===== src/rtl/uart_tx_pkg.sv =====
// ----------------------------------------------------------------------------
// uart_tx_pkg
// Shared UART definitions, also used by uart_rx: the 3-bit state encoding,
// the default bit period for 115200 baud at 25 MHz, the data width, and the
// parity helper.
// Optional build macro used by uart_tx: UART_TX_PARITY_EN.
// ----------------------------------------------------------------------------
package uart_tx_pkg;

   localparam int DATA_W               = 8;
   localparam int DEFAULT_CLKS_PER_BIT = 217;
   localparam int CNT_W                = 16;

   typedef enum logic [2:0] {
      ST_IDLE   = 3'd0,
      ST_START  = 3'd1,
      ST_DATA   = 3'd2,
      ST_PARITY = 3'd3,
      ST_STOP   = 3'd4
   } uart_state_e;

   // Parity bit for a byte: XOR of all data bits, inverted for odd parity.
   function automatic logic parity_bit(input logic [DATA_W-1:0] data,
                                       input logic              odd);
      return (^data) ^ odd;
   endfunction

endpackage


===== src/rtl/uart_tx_baud_gen.sv =====
// ----------------------------------------------------------------------------
// uart_tx_baud_gen
// Bit-period counter. It counts 0..CLKS_PER_BIT-1 while enabled and wraps
// to 0. It also serves uart_rx for its full- and half-period ticks.
//   i_clk25MHz   clock
//   i_reset      asynchronous active-high reset
//   i_en         count enable
//   i_clr        synchronous clear; takes priority over i_en
//   o_tick       registered; high during the cycle in which the count is
//                CLKS_PER_BIT-1, which is the last cycle of a bit
//   o_tick_next  combinational; o_tick will be high in the next cycle
// ----------------------------------------------------------------------------
module uart_tx_baud_gen
   import uart_tx_pkg::*;
#(
   parameter int CLKS_PER_BIT = DEFAULT_CLKS_PER_BIT
)(
   input  logic i_clk25MHz,
   input  logic i_reset,
   input  logic i_en,
   input  logic i_clr,
   output logic o_tick,
   output logic o_tick_next
);

   localparam logic [CNT_W-1:0] LAST = CNT_W'(CLKS_PER_BIT - 1);

   logic [CNT_W-1:0] cnt_r;
   logic [CNT_W-1:0] cnt_nxt_s;
   logic             tick_r;

   // Next count: clear, wrap at the last cycle of the bit, or advance.
   always_comb begin
      cnt_nxt_s = cnt_r;
      if (i_clr) begin
         cnt_nxt_s = {CNT_W{1'b0}};
      end else if (i_en) begin
         if (cnt_r == LAST) begin
            cnt_nxt_s = {CNT_W{1'b0}};
         end else begin
            cnt_nxt_s = cnt_r + CNT_W'(1);
         end
      end else begin
         cnt_nxt_s = cnt_r;
      end
   end

   // The tick is registered from the next count so it needs no decode after the flop.
   always_ff @(posedge i_clk25MHz or posedge i_reset) begin
      if (i_reset) begin
         cnt_r  <= {CNT_W{1'b0}};
         tick_r <= 1'b0;
      end else begin
         cnt_r  <= cnt_nxt_s;
         tick_r <= (cnt_nxt_s == LAST);
      end
   end

   assign o_tick      = tick_r;
   assign o_tick_next = (cnt_nxt_s == LAST);

endmodule


===== src/rtl/uart_tx.sv =====
// ----------------------------------------------------------------------------
// uart_tx
// 8N1 UART transmitter. It accepts one byte per valid/ready handshake and
// sends it LSB-first: a start bit, 8 data bits and a stop bit. There is no
// internal queue.
// Optional build macro UART_TX_PARITY_EN inserts a parity bit between the
// data and stop bits. The parity is even when PARITY_ODD=0 and odd when
// PARITY_ODD=1.
//   i_clk25MHz  25 MHz clock
//   i_reset     asynchronous active-high reset; abandons any frame in flight
//   i_valid     i_data holds a byte to send
//   i_data      byte; latched when the handshake completes
//   o_ready     idle and able to accept a byte
//   o_busy      frame in progress (~o_ready)
//   o_done      one-cycle pulse on the last cycle of the stop bit
//   o_tx        serial line, idles high, driven from a flop
// All outputs are registered. Each is computed from the next state, so
// o_tx changes on the same edge as the state.
// ----------------------------------------------------------------------------
module uart_tx
   import uart_tx_pkg::*;
#(
   parameter int CLKS_PER_BIT = DEFAULT_CLKS_PER_BIT,
   parameter int PARITY_ODD   = 0
)(
   input  logic              i_clk25MHz,
   input  logic              i_reset,
   input  logic              i_valid,
   input  logic [DATA_W-1:0] i_data,
   output logic              o_ready,
   output logic              o_busy,
   output logic              o_done,
   output logic              o_tx
);

   // Stop elaboration if a parameter is out of range.
   if (CLKS_PER_BIT < 2 || CLKS_PER_BIT > 65535 || PARITY_ODD < 0 || PARITY_ODD > 1) begin : g_param_check
      $error("uart_tx: CLKS_PER_BIT must be 2..65535 and PARITY_ODD 0 or 1");
   end

   uart_state_e       state_r;
   uart_state_e       state_nxt_s;
   logic [DATA_W-1:0] shift_r;
   logic [DATA_W-1:0] shift_nxt_s;
   logic [2:0]        bit_cnt_r;
   logic [2:0]        bit_cnt_nxt_s;
   logic              tx_r;
   logic              tx_nxt_s;
   logic              ready_r;
   logic              busy_r;
   logic              done_r;
   logic              done_nxt_s;
   logic              accept_s;
   logic              baud_en_s;
   logic              tick_s;
   logic              tick_next_s;
`ifdef UART_TX_PARITY_EN
   logic              parity_r;
   logic              parity_nxt_s;
`endif

   assign accept_s  = i_valid && ready_r;
   assign baud_en_s = (state_r != ST_IDLE);

   uart_tx_baud_gen #(
      .CLKS_PER_BIT (CLKS_PER_BIT)
   ) u_baud (
      .i_clk25MHz  (i_clk25MHz),
      .i_reset     (i_reset),
      .i_en        (baud_en_s),
      .i_clr       (accept_s),
      .o_tick      (tick_s),
      .o_tick_next (tick_next_s)
   );

   // Next-state logic: sequence through the frame one bit period at a time.
   always_comb begin
      state_nxt_s   = state_r;
      shift_nxt_s   = shift_r;
      bit_cnt_nxt_s = bit_cnt_r;
`ifdef UART_TX_PARITY_EN
      parity_nxt_s  = parity_r;
`endif
      case (state_r)
         ST_IDLE: begin
            if (accept_s) begin
               state_nxt_s   = ST_START;
               shift_nxt_s   = i_data;
               bit_cnt_nxt_s = 3'd0;
`ifdef UART_TX_PARITY_EN
               parity_nxt_s  = parity_bit(i_data, 1'(PARITY_ODD));
`endif
            end else begin
               state_nxt_s = ST_IDLE;
            end
         end
         ST_START: begin
            if (tick_s) begin
               state_nxt_s = ST_DATA;
            end else begin
               state_nxt_s = ST_START;
            end
         end
         ST_DATA: begin
            if (tick_s) begin
               shift_nxt_s = {1'b0, shift_r[DATA_W-1:1]};
               if (bit_cnt_r == 3'd7) begin
                  bit_cnt_nxt_s = 3'd0;
`ifdef UART_TX_PARITY_EN
                  state_nxt_s   = ST_PARITY;
`else
                  state_nxt_s   = ST_STOP;
`endif
               end else begin
                  bit_cnt_nxt_s = bit_cnt_r + 3'd1;
               end
            end else begin
               state_nxt_s = ST_DATA;
            end
         end
`ifdef UART_TX_PARITY_EN
         ST_PARITY: begin
            if (tick_s) begin
               state_nxt_s = ST_STOP;
            end else begin
               state_nxt_s = ST_PARITY;
            end
         end
`endif
         ST_STOP: begin
            if (tick_s) begin
               state_nxt_s = ST_IDLE;
            end else begin
               state_nxt_s = ST_STOP;
            end
         end
         default: begin
            state_nxt_s = ST_IDLE;
         end
      endcase
   end

   // Line level for the coming cycle, taken from the next state and shifter.
   always_comb begin
      tx_nxt_s = 1'b1;
      case (state_nxt_s)
         ST_IDLE:   tx_nxt_s = 1'b1;
         ST_START:  tx_nxt_s = 1'b0;
         ST_DATA:   tx_nxt_s = shift_nxt_s[0];
`ifdef UART_TX_PARITY_EN
         ST_PARITY: tx_nxt_s = parity_nxt_s;
`endif
         ST_STOP:   tx_nxt_s = 1'b1;
         default:   tx_nxt_s = 1'b1;
      endcase
   end

   // o_done marks the cycle that the baud counter ends inside STOP.
   assign done_nxt_s = (state_nxt_s == ST_STOP) && tick_next_s;

   // State, datapath and output flops.
   always_ff @(posedge i_clk25MHz or posedge i_reset) begin
      if (i_reset) begin
         state_r   <= ST_IDLE;
         shift_r   <= {DATA_W{1'b0}};
         bit_cnt_r <= 3'd0;
         tx_r      <= 1'b1;
         ready_r   <= 1'b1;
         busy_r    <= 1'b0;
         done_r    <= 1'b0;
      end else begin
         state_r   <= state_nxt_s;
         shift_r   <= shift_nxt_s;
         bit_cnt_r <= bit_cnt_nxt_s;
         tx_r      <= tx_nxt_s;
         ready_r   <= (state_nxt_s == ST_IDLE);
         busy_r    <= (state_nxt_s != ST_IDLE);
         done_r    <= done_nxt_s;
      end
   end

`ifdef UART_TX_PARITY_EN
   // Parity of the byte latched at acceptance.
   always_ff @(posedge i_clk25MHz or posedge i_reset) begin
      if (i_reset) begin
         parity_r <= 1'b0;
      end else begin
         parity_r <= parity_nxt_s;
      end
   end
`endif

   assign o_tx    = tx_r;
   assign o_ready = ready_r;
   assign o_busy  = busy_r;
   assign o_done  = done_r;

endmodule


===== config.mk =====
export PLATFORM = ihp-sg13g2
export DESIGN_NAME = uart_tx
export DESIGN_NICKNAME = d
export VERILOG_FILES = /design/src/rtl/uart_tx_pkg.sv /design/src/rtl/uart_tx_baud_gen.sv /design/src/rtl/uart_tx.sv
export SDC_FILE = /design/constraint.sdc
export NUM_CORES = 1
export LEC_CHECK = 0
export BUFFER_PORTS_ARGS = -buffer_cell sg13g2_buf_2
export CAP_MARGIN = 40
export CORE_ASPECT_RATIO = 0.8
export CORE_MARGIN = 20
export CORE_UTILIZATION = 55
export DETAILED_ROUTE_END_ITERATION = 8
export PLACE_DENSITY = 0.86
export SETUP_SLACK_MARGIN = 0.4
export SYNTH_ARGS = -nofsm -noshare
export SYNTH_HDL_FRONTEND = slang
export SYNTH_HIERARCHICAL = 1
export SYNTH_SLANG_ARGS = --single-unit

===== constraint.sdc =====
create_clock -name i_clk25MHz -period 4.11 [get_ports i_clk25MHz]
set_clock_uncertainty 0.05 [all_clocks]
set_input_delay 0.2055 -clock i_clk25MHz [delete_from_list [all_inputs] [get_ports i_clk25MHz]]
set_output_delay 0.2055 -clock i_clk25MHz [all_outputs]
set_load 0.01 [all_outputs]

===== ihp-sg13g2_excerpts/config.mk =====
# Some lines of ihp-sg13g2/config.mk
# A value set with ?= is a default, which the design's own settings replace.
export DONT_USE_CELLS += \
sg13g2_lgcp_1 \
sg13g2_sighold \
sg13g2_slgcp_1 \
sg13g2_dfrbp_2
export CORE_MARGIN ?= 17.5
export PLACE_DENSITY ?= 0.65
export MIN_ROUTING_LAYER    ?= Metal2
export MAX_ROUTING_LAYER    ?= Metal5

===== ihp-sg13g2_excerpts/tech.lef =====
# Some lines of ihp-sg13g2/lef/sg13g2_tech.lef
LAYER Metal2
  TYPE ROUTING ;
  DIRECTION VERTICAL ;
  PITCH 0.48 ;
  WIDTH 0.20 ;
END Metal2
LAYER Metal3
  TYPE ROUTING ;
  DIRECTION HORIZONTAL ;
  PITCH 0.42 ;
  WIDTH 0.20 ;
END Metal3
LAYER Metal4
  TYPE ROUTING ;
  DIRECTION VERTICAL ;
  PITCH 0.48 ;
  WIDTH 0.20 ;
END Metal4
LAYER Metal5
  TYPE ROUTING ;
  DIRECTION HORIZONTAL ;
  PITCH 0.42 ;
  WIDTH 0.20 ;
END Metal5
# Some lines of ihp-sg13g2/lef/sg13g2_stdcell.lef
SITE CoreSite
  CLASS CORE ;
  SIZE 0.48 BY 3.78 ;
END CoreSite

===== ihp-sg13g2_excerpts/setRC.tcl =====
# Some lines of ihp-sg13g2/setRC.tcl
# Resistance in kohm and capacitance in pF, per um of wire. Final timing uses extracted values instead.
set_layer_rc -layer Metal2 -resistance 2.53519E-03 -capacitance 1.69121E-04
set_layer_rc -layer Metal3 -resistance 1.54329E-03 -capacitance 1.82832E-04
set_layer_rc -layer Metal4 -resistance 6.31424E-04 -capacitance 1.66454E-04
set_layer_rc -layer Metal5 -resistance 6.84051E-04 -capacitance 8.57431E-05
set_wire_rc -signal -resistance 2.07259E-03 -capacitance 1.73072E-04
set_wire_rc -clock -resistance 2.48603E-03 -capacitance 1.44812E-04

===== ihp-sg13g2_excerpts/cells.lib =====
/* Parts of the Liberty data used for synthesis and timing (excerpt, values as in the source). It
   holds, for a selection of cell families, the type with the most instances after synthesis of the
   first run. Some cells of the worst setup path after layout of the first run are included. Some of
   that path's arcs have their delay table, in full. Other cells, attributes and tables are omitted.
   */
/* ihp-sg13g2/lib/sg13g2_stdcell_typ_1p20V_25C.lib */
library (sg13g2_stdcell_typ_1p20V_25C) {
  delay_model : table_lookup;
  capacitive_load_unit (1,pf);
  leakage_power_unit : "1pW";
  time_unit : "1ns";
  voltage_unit : "1V";
  nom_temperature : 25;
  nom_voltage : 1.2;
  operating_conditions (sg13g2_stdcell_typ_1p20V_25C) {
    process : 1;
    temperature : 25;
    voltage : 1.2;
  }
  lu_table_template (TIMING_DELAY_7x7ds1) {
    variable_1 : input_net_transition;
    variable_2 : total_output_net_capacitance;
  }
  cell (sg13g2_dfrbpq_1) {
    area : 48.9888;
    cell_leakage_power : 510.516;
    pin (Q) {
      direction : "output";
      function : "IQ";
      timing () {
        related_pin : "CLK";
        timing_sense : non_unate;
        timing_type : rising_edge;
        cell_rise (TIMING_DELAY_7x7ds1) {
          index_1 ("0.0186, 0.0966, 0.174, 0.3294, 0.6408, 1.263, 2.5074");
          index_2 ("0.001, 0.0234, 0.039, 0.0648, 0.108, 0.18, 0.3");
          values ( \
            "0.156312, 0.221556, 0.264872, 0.336742, 0.456284, 0.655461, 0.98727", \
            "0.193883, 0.259702, 0.303134, 0.374646, 0.494267, 0.693571, 1.02603", \
            "0.219552, 0.28525, 0.328671, 0.400172, 0.519756, 0.718981, 1.05283", \
            "0.258003, 0.323679, 0.367198, 0.438686, 0.558207, 0.75734, 1.0894", \
            "0.313349, 0.378983, 0.422406, 0.494019, 0.613563, 0.812697, 1.14462", \
            "0.389671, 0.455303, 0.498808, 0.570266, 0.689911, 0.889149, 1.22102", \
            "0.492522, 0.55849, 0.601935, 0.673454, 0.793027, 0.992345, 1.32417" \
          );
        }
      }
    }
    pin (CLK) {
      direction : "input";
      capacitance : 0.00276968;
    }
    pin (D) {
      direction : "input";
      capacitance : 0.00141962;
    }
    pin (RESET_B) {
      direction : "input";
      capacitance : 0.00508666;
    }
    ff (IQ,IQN) {
      clear : "RESET_B'";
      clocked_on : "CLK";
      next_state : "D";
    }
  }
  cell (sg13g2_inv_1) {
    area : 5.4432;
    cell_leakage_power : 63.0032;
    pin (Y) {
      direction : "output";
      function : "!(A)";
    }
    pin (A) {
      direction : "input";
      capacitance : 0.00286745;
    }
  }
  cell (sg13g2_nand2_1) {
    area : 7.2576;
    cell_leakage_power : 81.2456;
    pin (Y) {
      direction : "output";
      function : "!(A*B)";
    }
    pin (A) {
      direction : "input";
      capacitance : 0.00288593;
    }
    pin (B) {
      direction : "input";
      capacitance : 0.00297812;
    }
  }
  cell (sg13g2_nand4_1) {
    area : 10.8864;
    pin (Y) {
      direction : "output";
      function : "!(A*B*C*D)";
      timing () {
        related_pin : "B";
        timing_sense : negative_unate;
        timing_type : combinational;
        cell_fall (TIMING_DELAY_7x7ds1) {
          index_1 ("0.0186, 0.0966, 0.174, 0.3294, 0.6408, 1.263, 2.5074");
          index_2 ("0.001, 0.0234, 0.039, 0.0648, 0.108, 0.18, 0.3");
          values ( \
            "0.0712232, 0.249198, 0.371532, 0.573904, 0.912287, 1.4768, 2.41725", \
            "0.0971045, 0.281225, 0.404159, 0.607289, 0.945852, 1.51009, 2.45048", \
            "0.115536, 0.311595, 0.435433, 0.638403, 0.97753, 1.54208, 2.48256", \
            "0.142168, 0.366828, 0.495835, 0.701153, 1.0408, 1.60588, 2.54714", \
            "0.179651, 0.458491, 0.602686, 0.821321, 1.16821, 1.73442, 2.67545", \
            "0.235331, 0.597597, 0.774187, 1.02576, 1.4034, 1.98936, 2.93715", \
            "0.322433, 0.80121, 1.02814, 1.34115, 1.78887, 2.44142, 3.4374" \
          );
        }
      }
    }
    pin (A) {
      direction : "input";
      capacitance : 0.00287103;
    }
    pin (B) {
      direction : "input";
      capacitance : 0.00301034;
    }
    pin (C) {
      direction : "input";
      capacitance : 0.00302907;
    }
    pin (D) {
      direction : "input";
      capacitance : 0.00299934;
    }
  }
  cell (sg13g2_nor2_1) {
    area : 7.2576;
    cell_leakage_power : 82.9235;
    pin (Y) {
      direction : "output";
      function : "!(A+B)";
    }
    pin (A) {
      direction : "input";
      capacitance : 0.00304068;
    }
    pin (B) {
      direction : "input";
      capacitance : 0.00291906;
    }
  }
  cell (sg13g2_o21ai_1) {
    area : 9.072;
    cell_leakage_power : 126.64;
    pin (Y) {
      direction : "output";
      function : "!((A1+A2)*B1)";
    }
    pin (A1) {
      direction : "input";
      capacitance : 0.00337155;
    }
    pin (A2) {
      direction : "input";
      capacitance : 0.0033406;
    }
    pin (B1) {
      direction : "input";
      capacitance : 0.00320963;
    }
  }
}

# Word-level counts from Yosys, hierarchy flattened
# Index checks and enable logic that the tools add are counted.
[op_classes]
n_addsub = 2
eq_ne = 11
muxes = 17
n_reduce_logical = 8
[op_table]
columns = ["operator", "count"]
rows = [
  ["$mux W16", 3],
  ["$eq A16 B8 Y1 const B", 2],
  ["$mux W3", 6],
  ["$add A16 B1 Y16 const B", 1],
  ["$mux W8", 2],
  ["$pmux W8 S2", 1],
  ["$pmux W3 S4", 1],
  ["$eq A3 B3 Y1 const B", 3],
  ["$eq A3 B1 Y1 const B", 2],
  ["$eq A3 B2 Y1 const B", 2],
  ["$logic_not A3 Y1", 2],
  ["$pmux W3 S2", 1],
  ["$reduce_bool A3 Y1", 2],
  ["$add A3 B1 Y3 const B", 1],
  ["$reduce_and A3 Y1", 1],
  ["$logic_and A1 B1 Y1", 2],
  ["$mux W2", 1],
  ["$ne A2 B1 Y1 const B", 1],
  ["$ne A2 B2 Y1 const B", 1],
  ["$pmux W1 S2", 1],
  ["$reduce_bool A2 Y1", 1],
  ["$mux W1", 1],
]
[word_totals]
reg_bits = 35
input_bits = 11
out_inout_bits = 4
elab_cells = 48

# Depth between registers and ports, before layout
# Gate-level depths: netlist of the first run.
[logic_depth]
ltp_word = 6
mapped_depth = 9
ltp_nobuf = 8

# Modules after synthesis
# Netlist of the first run, hierarchy kept.
[by_module_without_submodules]
columns = ["mod", "instances", "cells_each", "area_each_um2", "seq_area_each_um2"]
rows = [
  ["uart_tx_baud_gen", 1, 101, 1680.1, 832.8],
  ["uart_tx", 1, 83, 1522.0, 881.8],
]

# Worst setup path after synthesis of the first run
# No wires, ideal clock.
[synth_timing]
kind = "register -> register"
from = "register state_r[0]"
to = "register done_r, in the netlist o_done"
setup_ns = 0.117
arrival_ns = 1.284
t_required_ns = 3.943
slack_ns = 2.659
path_stages_with_launch = 10
synth_period_minus_slack_ns = 1.451
path_cell_list = "dfrbpq_1 -> nor3_2 -> inv_1 -> nand4_1 -> buf_4 -> nor4_2 -> and4_1 -> nor3_1 -> nor4_2 -> and2_1"
[synth_between]
elab_chain_cells = 5
word_cells_on_any_way = 13
cone_classes = "eq/ne: 5; mux: 5; reduce/logical: 3"
[synth_rtl]
columns = ["element", "line", "rtl"]
rows = [
  ["start, declared", "uart_tx.sv:41", "uart_state_e state_r;"],
  ["start signal, assigned", "uart_tx.sv:172", "state_r <= state_nxt_s;"],
  ["$reduce_bool A3 Y1", "uart_tx.sv:63", "assign baud_en_s = (state_r != ST_IDLE);"],
  ["via baud_en_s", "uart_tx.sv:54", "logic baud_en_s;"],
  ["$mux W16", "uart_tx_baud_gen.sv:37", "end else if (i_en) begin"],
  ["$mux W16", "uart_tx_baud_gen.sv:35", "if (i_clr) begin"],
  ["$eq A16 B8 Y1", "uart_tx_baud_gen.sv:60", "assign o_tick_next = (cnt_nxt_s == LAST);"],
  ["via tick_next_s", "uart_tx.sv:56", "logic tick_next_s;"],
  ["$logic_and A1 B1 Y1", "uart_tx.sv:159", "assign done_nxt_s = (state_nxt_s == ST_STOP) && tick_next_s;"],
  ["via done_nxt_s", "uart_tx.sv:52", "logic done_nxt_s;"],
  ["end signal, assigned", "uart_tx.sv:178", "done_r <= done_nxt_s;"],
  ["end, declared", "uart_tx.sv:51", "logic done_r;"],
]
# The timed path passes the listed nets, and every way through them passes these cells.
# A chain may end at the register's enable or synchronous reset.

# Final worst setup path of the first run
[layout_timing]
from = "register state_r[1]"
to = "register done_r, in the netlist o_done"
# Same word-level chain as after synthesis.

# Cells and area after synthesis of the first run, for the excerpt's cell types
[synth_cell_usage]
columns = ["cell_type", "count", "total_area_um2"]
rows = [
  ["dfrbpq_1", 35, 1714.6],
  ["nor2_1", 24, 174.2],
  ["inv_1", 16, 87.1],
  ["o21ai_1", 13, 117.9],
  ["nand2_1", 11, 79.8],
  ["nand4_1", 5, 54.4],
  ["other types (25)", 80, 974.0],
  ["all cells", 184, 3202.1],
]

# Slew, load and delay along the final worst setup path of the first run
# Loads are pin plus wire capacitance. Wire resistance can move a delay away from a plain table lookup.
[layout_path_start]
kind = "register -> register"
launch_clock_arrival_ns = 0.2179
[layout_path_arcs]
columns = ["cell_type", "pins", "edges", "input_wire_delay_ns", "input_transition_ns", "load_pF", "cell_delay_ns", "out_arrival_ns"]
rows = [
  ["dfrbpq_1", "CLK to Q", "rise to rise", 0.0000, 0.0388, 0.0283, 0.2450, 0.4630],
  ["nor3_2", "B to Y", "rise to fall", 0.0001, 0.1206, 0.0174, 0.0859, 0.5490],
  ["inv_1", "A to Y", "fall to rise", 0.0001, 0.0574, 0.0256, 0.1121, 0.6612],
  ["nand4_1", "B to Y", "rise to fall", 0.0002, 0.1118, 0.0100, 0.1760, 0.8374],
  ["buf_1", "A to X", "fall to fall", 0.0001, 0.1508, 0.0366, 0.1863, 1.0238],
  ["nor4_1", "A to Y", "fall to rise", 0.0003, 0.1192, 0.0061, 0.2067, 1.2308],
  ["xnor2_1", "B to Y", "rise to rise", 0.0000, 0.1841, 0.0076, 0.1441, 1.3749],
  ["o21ai_1", "A2 to Y", "rise to fall", 0.0000, 0.1168, 0.0068, 0.0943, 1.4693],
  ["nor4_2", "D to Y", "fall to rise", 0.0001, 0.0703, 0.0058, 0.1074, 1.5767],
  ["and2_1", "A to X", "rise to rise", 0.0000, 0.1131, 0.0022, 0.1068, 1.6835],
]
[layout_path_end]
arrival_ns = 1.6835
t_required_ns = 4.1658
slack_ns = 2.4823

==> results of run 1 <==
==> cell type report <==
type                            count  area (um^2)
Clock buffer                        9          131
Multi-Input combinational cell    127         1310
Inverter                           16         87.1
Clock inverter                      5         27.2
Fill cell                         276         2000
Sequential cell                    35         1710
Timing Repair Buffer               23          192
==> state kept, by name (all words and copies together) (netlist names), 3 cells and up <==
name / count
bit_cnt_r: 3
shift_r: 8
state_r: 3
u_baud/cnt_r: 16
==> metrics by stage <==
stage | std cells | util (%)
global placement | 201 | 60.5
CTS | 215 | 63.4
floorplan | 184 | -
detailed placement | 201 | 60.5
finish | 215 | 63.4
global route | 215 | 63.4
==> cells by family after synthesis <==
| group | Yosys count | share of synthesized area, % |
|---|---|---|
| AO/OA/AOI/OAI | 31 | 9.74 |
| flip-flops | 35 | 53.5 |
| AND/OR/NAND/NOR | 79 | 23.1 |
| buffers and inverters | 22 | 5.61 |
| XOR/XNOR | 15 | 6.80 |
| multiplexers | 2 | 1.25 |
==> placed cells by master (no fill, tap or decap), types with 8 or more instances in the layout <==
cell      instances
a22oi_1           8
buf_1             9
buf_2            14
buf_4             9
dfrbpq_1         35
inv_1            21
nand2_1          11
nor2_1           24
o21ai_1          13
xnor2_1           8
==> power by group through the flow <==
stage	clock (mW)	sequential [mW]	combinational, mW
after floorplan	0	0.578	0.0820
after CTS	0.163	0.584	0.0990
final	0.158	0.585	0.0996
after global placement	0	0.588	0.0955
after global routing	0.176	0.589	0.113
after detailed placement	0	0.589	0.0987
==> worst max-delay path: stages (launching register included) <==
cell and delay (ns):
dfrbpq_1 0.25, nor3_2 0.09, inv_1 0.11, nand4_1 0.18, buf_1 0.19, nor4_1 0.21
xnor2_1 0.14, o21ai_1 0.09, nor4_2 0.11, and2_1 0.11
==> cells in the mapped netlist <==
master / n / area, um^2
dfrbpq_1: 35 / 1710
nor2_1: 24 / 174
inv_1: 16 / 87.1
o21ai_1: 13 / 118
nand2_1: 11 / 79.8
a22oi_1: 8 / 86.8
xnor2_1: 8 / 116
and2_1: 7 / 63.5
xor2_1: 7 / 102
a21oi_1: 6 / 54.4
nand3_1: 6 / 54.4
nand4_1: 5 / 54.4
nor3_1: 4 / 36.3
a21o_1: 3 / 38.1
nand2b_1: 3 / 27.2
or2_1: 3 / 27.2
or3_1: 3 / 38.1
and4_1: 2 / 29.0
buf_4: 2 / 29.0
buf_8: 2 / 47.2
mux2_2: 2 / 39.9
nor2b_1: 2 / 18.1
nor3_2: 2 / 32.7
nor4_1: 2 / 21.8
nor4_2: 2 / 43.5
a221oi_1: 1 / 14.5
and3_1: 1 / 12.7
buf_1: 1 / 7.26
buf_2: 1 / 9.07
nand3b_1: 1 / 12.7
nor2b_2: 1 / 12.7
==> layer usage <==
layer	GRT usage (%)	vias up
Metal4	0	0
Metal2	11.3	589
Metal1	-	708
Metal3	9.20	21
Metal5	0	-
==> worst max-delay path by stage <==
stage / start / end / slack [ns] / cells past startpoint
6_report: state_r[1] / o_done / 2.48 / 9
5_1_grt: state_r[1] / o_done / 2.34 / 9
4_1_cts: state_r[1] / o_done / 2.50 / 9
3_5_place_dp: state_r[1] / o_done / 2.52 / 9
3_3_place_gp: state_r[0] / o_done / 2.58 / 9
2_1_floorplan: state_r[0] / o_done / 2.66 / 9
==> impl_metrics.py, run 1 <==
metrics = {
    "detailed_routing": {
        "num_vias": 1318,
        "first_iter_violations": 54,
        "top_layer": "Metal4",
        "wirelength_mm": 4.56,
        "drc_errors": 0,
        "metal2_length_mm": 2.18,
        "route.metal3.wl_mm": 2.30,
        "wl_metal4_um": 83,
        "ant_nets": 0,
        "first_pass_iters": 4,
        "wl_per_cell_um": 21.2,
        "viasPerCell": 6.13,
    },
    "clocking": {
        "clock_latency_ns": 0.22,
        "cts_hold_buf": 0,
        "clock_sinks": 35,
        "root_buffer": "buf_4",
        "cts_setup_buffers": 0,
        "cts_made_buffers": 9,
        "path_clk_slew_ns": 0.04,
        "cts_buffer_depth": 2,
        "cts_tree": "done",
        "ctsResizeCount": 0,
        "htree_levels": 3,
    },
    "timing": {
        "fin_crit_sh_pct": 39.6,
        "finalSetupViolations": 0,
        "rsz0062_at_grt": "false",
        "drv_slew": 0,
        "drv_fanout": 0,
        "hold_violations": 0,
        "fin_setup_tns_ns": 0,
        "relSlewSlack_pct": 89.4,
        "holdWs_ns": 0.0987,
        "min_period_ns": 1.63,
        "max_slew.worst_pin.slew_ns": 0.267,
        "fmax_mhz": 614,
        "setup_ws_ns": 2.48,
    },
    "run": {
        "drv_cap": 0,
    },
    "floorplan": {
        "pin_count": 15,
        "die_w_um": 125,
        "well_tap_count": 0,
        "die_y_um": 108,
        "start_util_pct": 58.7,
        "core_um2": 5460,
        "std_cell_rows": 17,
        "dieArea_um2": 13600,
    },
    "worst_hold_path": {
        "worst_hold_path.num_cells": 3,
        "min_from": "i_data[7]",
        "min_to": "shift_r[7]",
        "hp-class": "in -> reg",
    },
    "layout": {
        "final_nets": 223,
        "diodes": 0,
        "layout-drive-gt1-share_pct": 14.0,
        "area_growth_pct": 8.05,
        "final_area_um2": 3460,
    },
    "critical_path": {
        "crit_fanout": 8,
        "rrSetupSlack_ns": 2.48,
        "rr_startpoint": "state_r[1]",
        "cp.arrival_ns": 1.68,
        "start_kind": "flop",
        "end_kind": "flop",
        "path_class": "reg -> reg",
        "required_ns": 4.17,
        "r2r_end": "o_done",
        "r2r_cells": 9,
    },
    "yosys": {
        "syn_area_per_cell_um2": 17.4,
        "ys_warn_count": 4,
        "syn-num-nets": 195,
        "netlist-cell-type-count": 31,
        "ys_seq_area_share_pct": 53.5,
        "syn_area_um2": 3200,
        "synth-seq-cells": 35,
        "netlist_instances": 184,
    },
    "power": {
        "internal-power_uw": 679,
        "power.share.switching_pct": 19.4,
        "vdd_drop_max_uv": 2920,
        "powerDensity_nw_per_um2": 244,
        "switchingPower_uw": 164,
        "p_clk_share_pct": 18.8,
        "power.total_uw": 843,
        "p_comb_share_pct": 11.8,
        "p_leak_nw": 141,
        "pwr-share-seq_pct": 69.4,
    },
    "status": {
        "status": "finished clean",
    },
    "placed_design": {
        "gp_congestion": 0.502,
        "dpl_cell_area_um2": 3300,
        "dpl_worst_slack_ns": 2.52,
        "io_buffers": 14,
        "hpwl_mm": 3.51,
    },
    "global_route": {
        "grt_pass1_wl_mm": 7.68,
        "grt-ovfl-total": 0,
        "grt_max_degree": 9,
        "grt_pass1_vias": 1371,
        "grt.total_usage_pct": 5.07,
        "antenna_found_initial": 0,
    },
}
(Power assumes the default switching activity.)
==> run 2: changes to the inputs <==
CORE_UTILIZATION = 53   (was 55)
clock period = 1.35 ns   (was 4.11 ns; I/O delays follow)
==> impl_metrics.py, run 2 (synthesis results as in run 1) <==
metrics = {
    "floorplan": {
        "dieArea_um2": 13900,
        "die_w_um": 127,
        "start_util_pct": 57.7,
        "well_tap_count": 0,
        "die_y_um": 110,
        "std_cell_rows": 17,
        "core_um2": 5550,
        "pin_count": 15,
    },
    "critical_path": {
        "worstSetupEndpoint": "o_done",
        "critPathLaunch": "state_r[1]",
        "r2r_cells": 11,
        "end_kind": "flop",
        "rrSetupSlack_ns": -0.12,
        "start_kind": "flop",
        "crit_fanout": 5,
        "rr_startpoint": "state_r[1]",
        "required_ns": 1.41,
        "r2r_end": "o_done",
        "cp.arrival_ns": 1.53,
        "path_class": "reg -> reg",
    },
    "layout": {
        "layout_commonest_cell": "buf_1",
        "ff_latch_area_um2": 1720,
        "regMostFlops": "u_baud/cnt_r",
        "final_area_um2": 4040,
        "final_cell_mix": "buf_1 (35), dfrbpq_1 (30), buf_2 (25)",
        "largest_register_ffs": 16,
        "diodes": 0,
        "multi_input_area_um2": 1390,
        "top_regs": "u_baud/cnt_r x16, shift_r x8",
        "layout-drive-gt1-share_pct": 28.2,
        "area_growth_pct": 26.3,
        "final_nets": 270,
        "fillCellCount": 228,
    },
    "status": {
        "violations": "negative setup slack",
        "status": "finished with violations",
    },
    "global_route": {
        "grt-ovfl-total": 0,
        "grt_pass1_wl_mm": 9.83,
        "busiest_layer": "Metal2",
        "antenna_found_initial": 0,
        "grt_pass1_vias": 1609,
        "grt_max_degree": 9,
        "grt.total_usage_pct": 6.38,
        "grt_use_metal2_pct": 16.4,
        "grt_use_metal4_pct": 0.200,
        "grt.metal3_usage_pct": 9.72,
    },
    "timing": {
        "setup_ws_ns": -0.121,
        "relSlewSlack_pct": 90.1,
        "finalSetupViolations": 5,
        "drv_fanout": 0,
        "rsz0062_at_grt": "true",
        "min_period_ns": 1.47,
        "max_slew.worst_pin.slew_ns": 0.248,
        "hold_violations": 0,
        "fin_crit_sh_pct": 109,
        "fmax_mhz": 680,
        "drv_slew": 0,
    },
    "power": {
        "vdd_drop_max_uv": 4940,
        "internal-power_mw": 2.15,
        "power.total_mw": 2.76,
        "power.share.switching_pct": 22.1,
        "pwr-share-seq_pct": 64.0,
        "p_clk_share_pct": 18.2,
        "switchingPower_uw": 609,
        "powerDensity_nw_per_um2": 683,
        "p_comb_share_pct": 17.8,
        "p_leak_nw": 125,
    },
    "clocking": {
        "path_clk_slew_ns": 0.04,
        "clock_sinks": 35,
        "cts_buffer_depth": 2,
        "clock_latency_ns": 0.22,
        "root_buffer": "buf_4",
        "cts_made_buffers": 9,
        "htree_levels": 3,
        "cts_tree": "done",
    },
    "detailed_routing": {
        "ant_nets": 0,
        "metal2_length_mm": 3.49,
        "num_vias": 1713,
        "first_iter_violations": 196,
        "viasPerCell": 6.54,
        "first_pass_iters": 4,
        "wl_per_cell_um": 27.3,
        "route.metal3.wl_mm": 2.84,
        "wirelength_mm": 7.16,
        "drc_errors": 0,
        "wl_metal4_um": 814,
    },
    "placed_design": {
        "dpl_cell_area_um2": 3410,
        "gp_congestion": 0.460,
        "hpwl_mm": 3.68,
        "io_buffers": 14,
    },
    "worst_hold_path": {
        "hp-class": "in -> reg",
    },
    "run": {
        "drv_cap": 0,
    },
}
## run 2: worst max-delay path: stages (launching register included)
cell and delay (ns):
dfrbpq_2 0.20, nor3_2 0.17, inv_2 0.07, buf_2 0.09, buf_8 0.07, buf_8 0.07
and2_1 0.07, nand3_1 0.05, o21ai_1 0.09, or2_1 0.14, nor4_2 0.15, and2_1 0.12
## run 2: worst min path at each step
| stage | startpoint | to | cells after the start |
|---|---|---|---|
| floorplan | i_data[7] | shift_r[7] | 2 |
| global placement | i_data[7] | shift_r[7] | 3 |
| detailed placement | i_data[7] | shift_r[7] | 3 |
| CTS | i_data[1] | shift_r[1] | 3 |
| global route | i_data[4] | shift_r[4] | 3 |
| finish | i_data[4] | shift_r[4] | 3 |
## run 2: repair_timing
| action | in CTS | in global routing |
|---|---|---|
| endpoints found under the hold margin | 3 | 0 |
| hold buffers | 3 | 0 |
| setup buffers | 21 | 10 |
| pin swaps | 24 | 20 |
| resized for setup | 22 | 22 |
| setup endpoints to repair | 28 | 33 |
| gates cloned | 0 | 0 |
## run 2: per-layer routing
metal | vias to the layer above | part of all wire (%)
Metal1 | 810 | -
Metal2 | 782 | 49
Metal3 | 119 | 40
Metal4 | 2 | 11
Metal5 | - | 0.11
## run 2: power by group through the flow
stage / logic (mW) / registers, mW / clock network [mW]
3_3_place_gp: 0.350 / 1.76 / 0
6_report: 0.493 / 1.77 / 0.502
4_1_cts: 0.396 / 1.75 / 0.506
3_5_place_dp: 0.363 / 1.76 / 0
2_1_floorplan: 0.250 / 1.76 / 0
5_1_grt: 0.533 / 1.78 / 0.559
## run 2: final cells by class
| type | count | area share (%) |
|---|---|---|
| clock buffer | 9 | 3.23 |
| clock inverter | 5 | 0.673 |
| inverter | 16 | 2.20 |
| multi-input combinational | 127 | 34.3 |
| sequential | 35 | 42.6 |
| timing repair buffer | 70 | 17.0 |
## run 2: per-stage QoR
step	instances	hold WS [ns]	setup WS, ns	setup TNS [ns]	utilization (%)
after CTS	252	0.00249	0.0116	0	69.5
final	262	0.0179	-0.121	-0.263	72.8
after global placement	214	0.182	0.0347	0	61.4
after global routing	262	0.0149	-0.174	-0.603	72.8
after floorplan	184	0.113	0.0621	0	-
after detailed placement	214	0.194	-0.0132	-0.0132	61.4
==> run 3: changes to the inputs <==
SETUP_SLACK_MARGIN = 0.2   (was 0.4)
==> impl_metrics.py, run 3 (synthesis results as in run 1) <==
metrics = {
    "timing": {
        "holdWs_ns": 0.00950,
        "rsz0062_at_grt": "true",
        "relSlewSlack_pct": 88.6,
        "fin_setup_tns_ns": 0,
        "fin_crit_sh_pct": 98.6,
        "setup_ws_ns": 0.0186,
        "hold_violations": 0,
        "drv_slew": 0,
        "min_period_ns": 1.33,
        "fmax_mhz": 751,
        "max_slew.worst_pin.slew_ns": 0.285,
        "finalSetupViolations": 0,
        "drv_fanout": 0,
    },
    "critical_path": {
        "critical_path.max_stage_delay_ns": 0.26,
        "critPathMostFrequentCell": "nor4_2",
        "crit_fanout": 3,
        "start_kind": "flop",
        "required_ns": 1.41,
        "worstPathCellList": "nand4_1 > nor4_2 > and4_1 > nor3_2 > nor4_2 > and2_1",
        "path_class": "reg -> reg",
        "cp.arrival_ns": 1.39,
        "end_kind": "flop",
        "critPathTopFamily": "simple AND/OR/NAND/NOR gates",
        "worst_path_max_delay_cell": "nand4_1",
        "cp_num_buf_inv": 0,
    },
    "clocking": {
        "path_clk_slew_ns": 0.04,
        "root_buffer": "buf_4",
        "cts_tree": "done",
        "clock_latency_ns": 0.22,
        "clock_sinks": 35,
        "cts_made_buffers": 9,
        "htree_levels": 3,
        "cts_buffer_depth": 2,
    },
    "layout": {
        "layout_commonest_cell": "dfrbpq_1",
        "ff_latch_area_um2": 1720,
        "post-route-util_pct": 70.2,
        "top_regs": "u_baud/cnt_r x16, shift_r x8",
        "layout-drive-gt1-share_pct": 21.4,
        "area_growth_pct": 21.7,
        "regMostFlops": "u_baud/cnt_r",
        "final_nets": 260,
        "final_area_um2": 3900,
        "diodes": 0,
        "final_cell_mix": "dfrbpq_1 (32), buf_1 (29), nor2_1 (22)",
        "fillCellCount": 239,
        "largest_register_ffs": 16,
        "multi_input_area_um2": 1340,
        "instances_no_fill": 252,
    },
    "floorplan": {
        "well_tap_count": 0,
        "die_y_um": 110,
        "start_util_pct": 57.7,
        "std_cell_rows": 17,
        "die_w_um": 127,
        "pin_count": 15,
        "dieArea_um2": 13900,
        "core_um2": 5550,
    },
    "power": {
        "internal-power_mw": 2.13,
        "switchingPower_uw": 556,
        "p_leak_nw": 132,
        "p_clk_share_pct": 18.5,
        "p_comb_share_pct": 16.2,
        "power.total_mw": 2.68,
        "powerDensity_nw_per_um2": 688,
        "vdd_drop_max_uv": 13700,
        "pwr-share-seq_pct": 65.3,
        "power.share.switching_pct": 20.7,
    },
    "detailed_routing": {
        "drc_errors": 0,
        "num_vias": 1524,
        "ant_nets": 0,
        "viasPerCell": 6.05,
        "first_iter_violations": 73,
        "first_pass_iters": 4,
        "wirelength_mm": 5.70,
        "wl_per_cell_um": 22.6,
    },
    "run": {
        "drv_cap": 0,
    },
    "global_route": {
        "grt_max_degree": 9,
        "grt-ovfl-total": 0,
        "grt_pass1_vias": 1460,
        "grt.total_usage_pct": 5.70,
        "antenna_found_initial": 0,
        "grt_pass1_wl_mm": 8.76,
    },
    "placed_design": {
        "dpl_worst_slack_ns": -0.00828,
        "io_buffers": 14,
        "placedCellCount": 217,
        "gp_congestion": 0.465,
        "hpwl_mm": 3.72,
        "dpl_cell_area_um2": 3440,
    },
    "status": {
        "status": "finished clean",
    },
    "worst_hold_path": {
        "hp-class": "in -> reg",
    },
}
## run 3: changes by cell type in the layout (fill, tap and decap cells not counted), sizes merged
cell / previous run / this run
buf: 76 / 65
dlygate4sd3: 3 / 4
## run 3: area by class of cell
| cell class | count | share of cell area [%] |
|---|---|---|
| sequential | 35 | 44.1 |
| timing repair buffer | 60 | 15.1 |
| clock buffer | 9 | 3.35 |
| multi-input combinational | 127 | 34.4 |
| inverter | 16 | 2.28 |
| clock inverter | 5 | 0.698 |
## run 3: per-layer routing
metal | global-route usage (%) | vias to the layer above | wire length [um]
Metal3 | 9.12 | 54 | 2400
Metal5 | 0 | - | 0
Metal2 | 13.5 | 683 | 2970
Metal4 | 0.766 | 0 | 328
Metal1 | - | 787 | -
## run 3: final timing paths
path	slack [ns]	to	cells after the start	start
hold / removal	0.01	shift_r[5]	3	i_data[5]
max in group asynchronous	0.84	u_baud/cnt_r[13]	3	i_reset
setup reg to reg	0.02	o_done	6	u_baud/cnt_r[11]
setup / recovery	0.02	o_done	6	u_baud/cnt_r[11]
min in group asynchronous	0.11	shift_r[2]	2	i_reset
hold reg to reg	0.25	shift_r[2]	2	shift_r[2]
## run 3: timing repair
item                       CTS  global route
hold endpoints to repair     3             1
setup buffers                7            10
resized for setup            6            14
hold buffers                 3             1
pin swaps                    7             7
setup endpoints to repair   12            23
## run 3: worst min-delay path: cells and delay by family
kind,cells,cell delay [ns]
compound gates,2,0.10
buf+inv,1,0.05
## run 3: power groups by stage
| stage | Sequential [mW] | Combinational [mW] | Clock [mW] |
|---|---|---|---|
| 6_report | 1.75 | 0.435 | 0.497 |
| 5_1_grt | 1.76 | 0.485 | 0.549 |
| 4_1_cts | 1.75 | 0.399 | 0.506 |
| 3_5_place_dp | 1.76 | 0.374 | 0 |
| 3_3_place_gp | 1.76 | 0.360 | 0 |
| 2_1_floorplan | 1.76 | 0.250 | 0 |
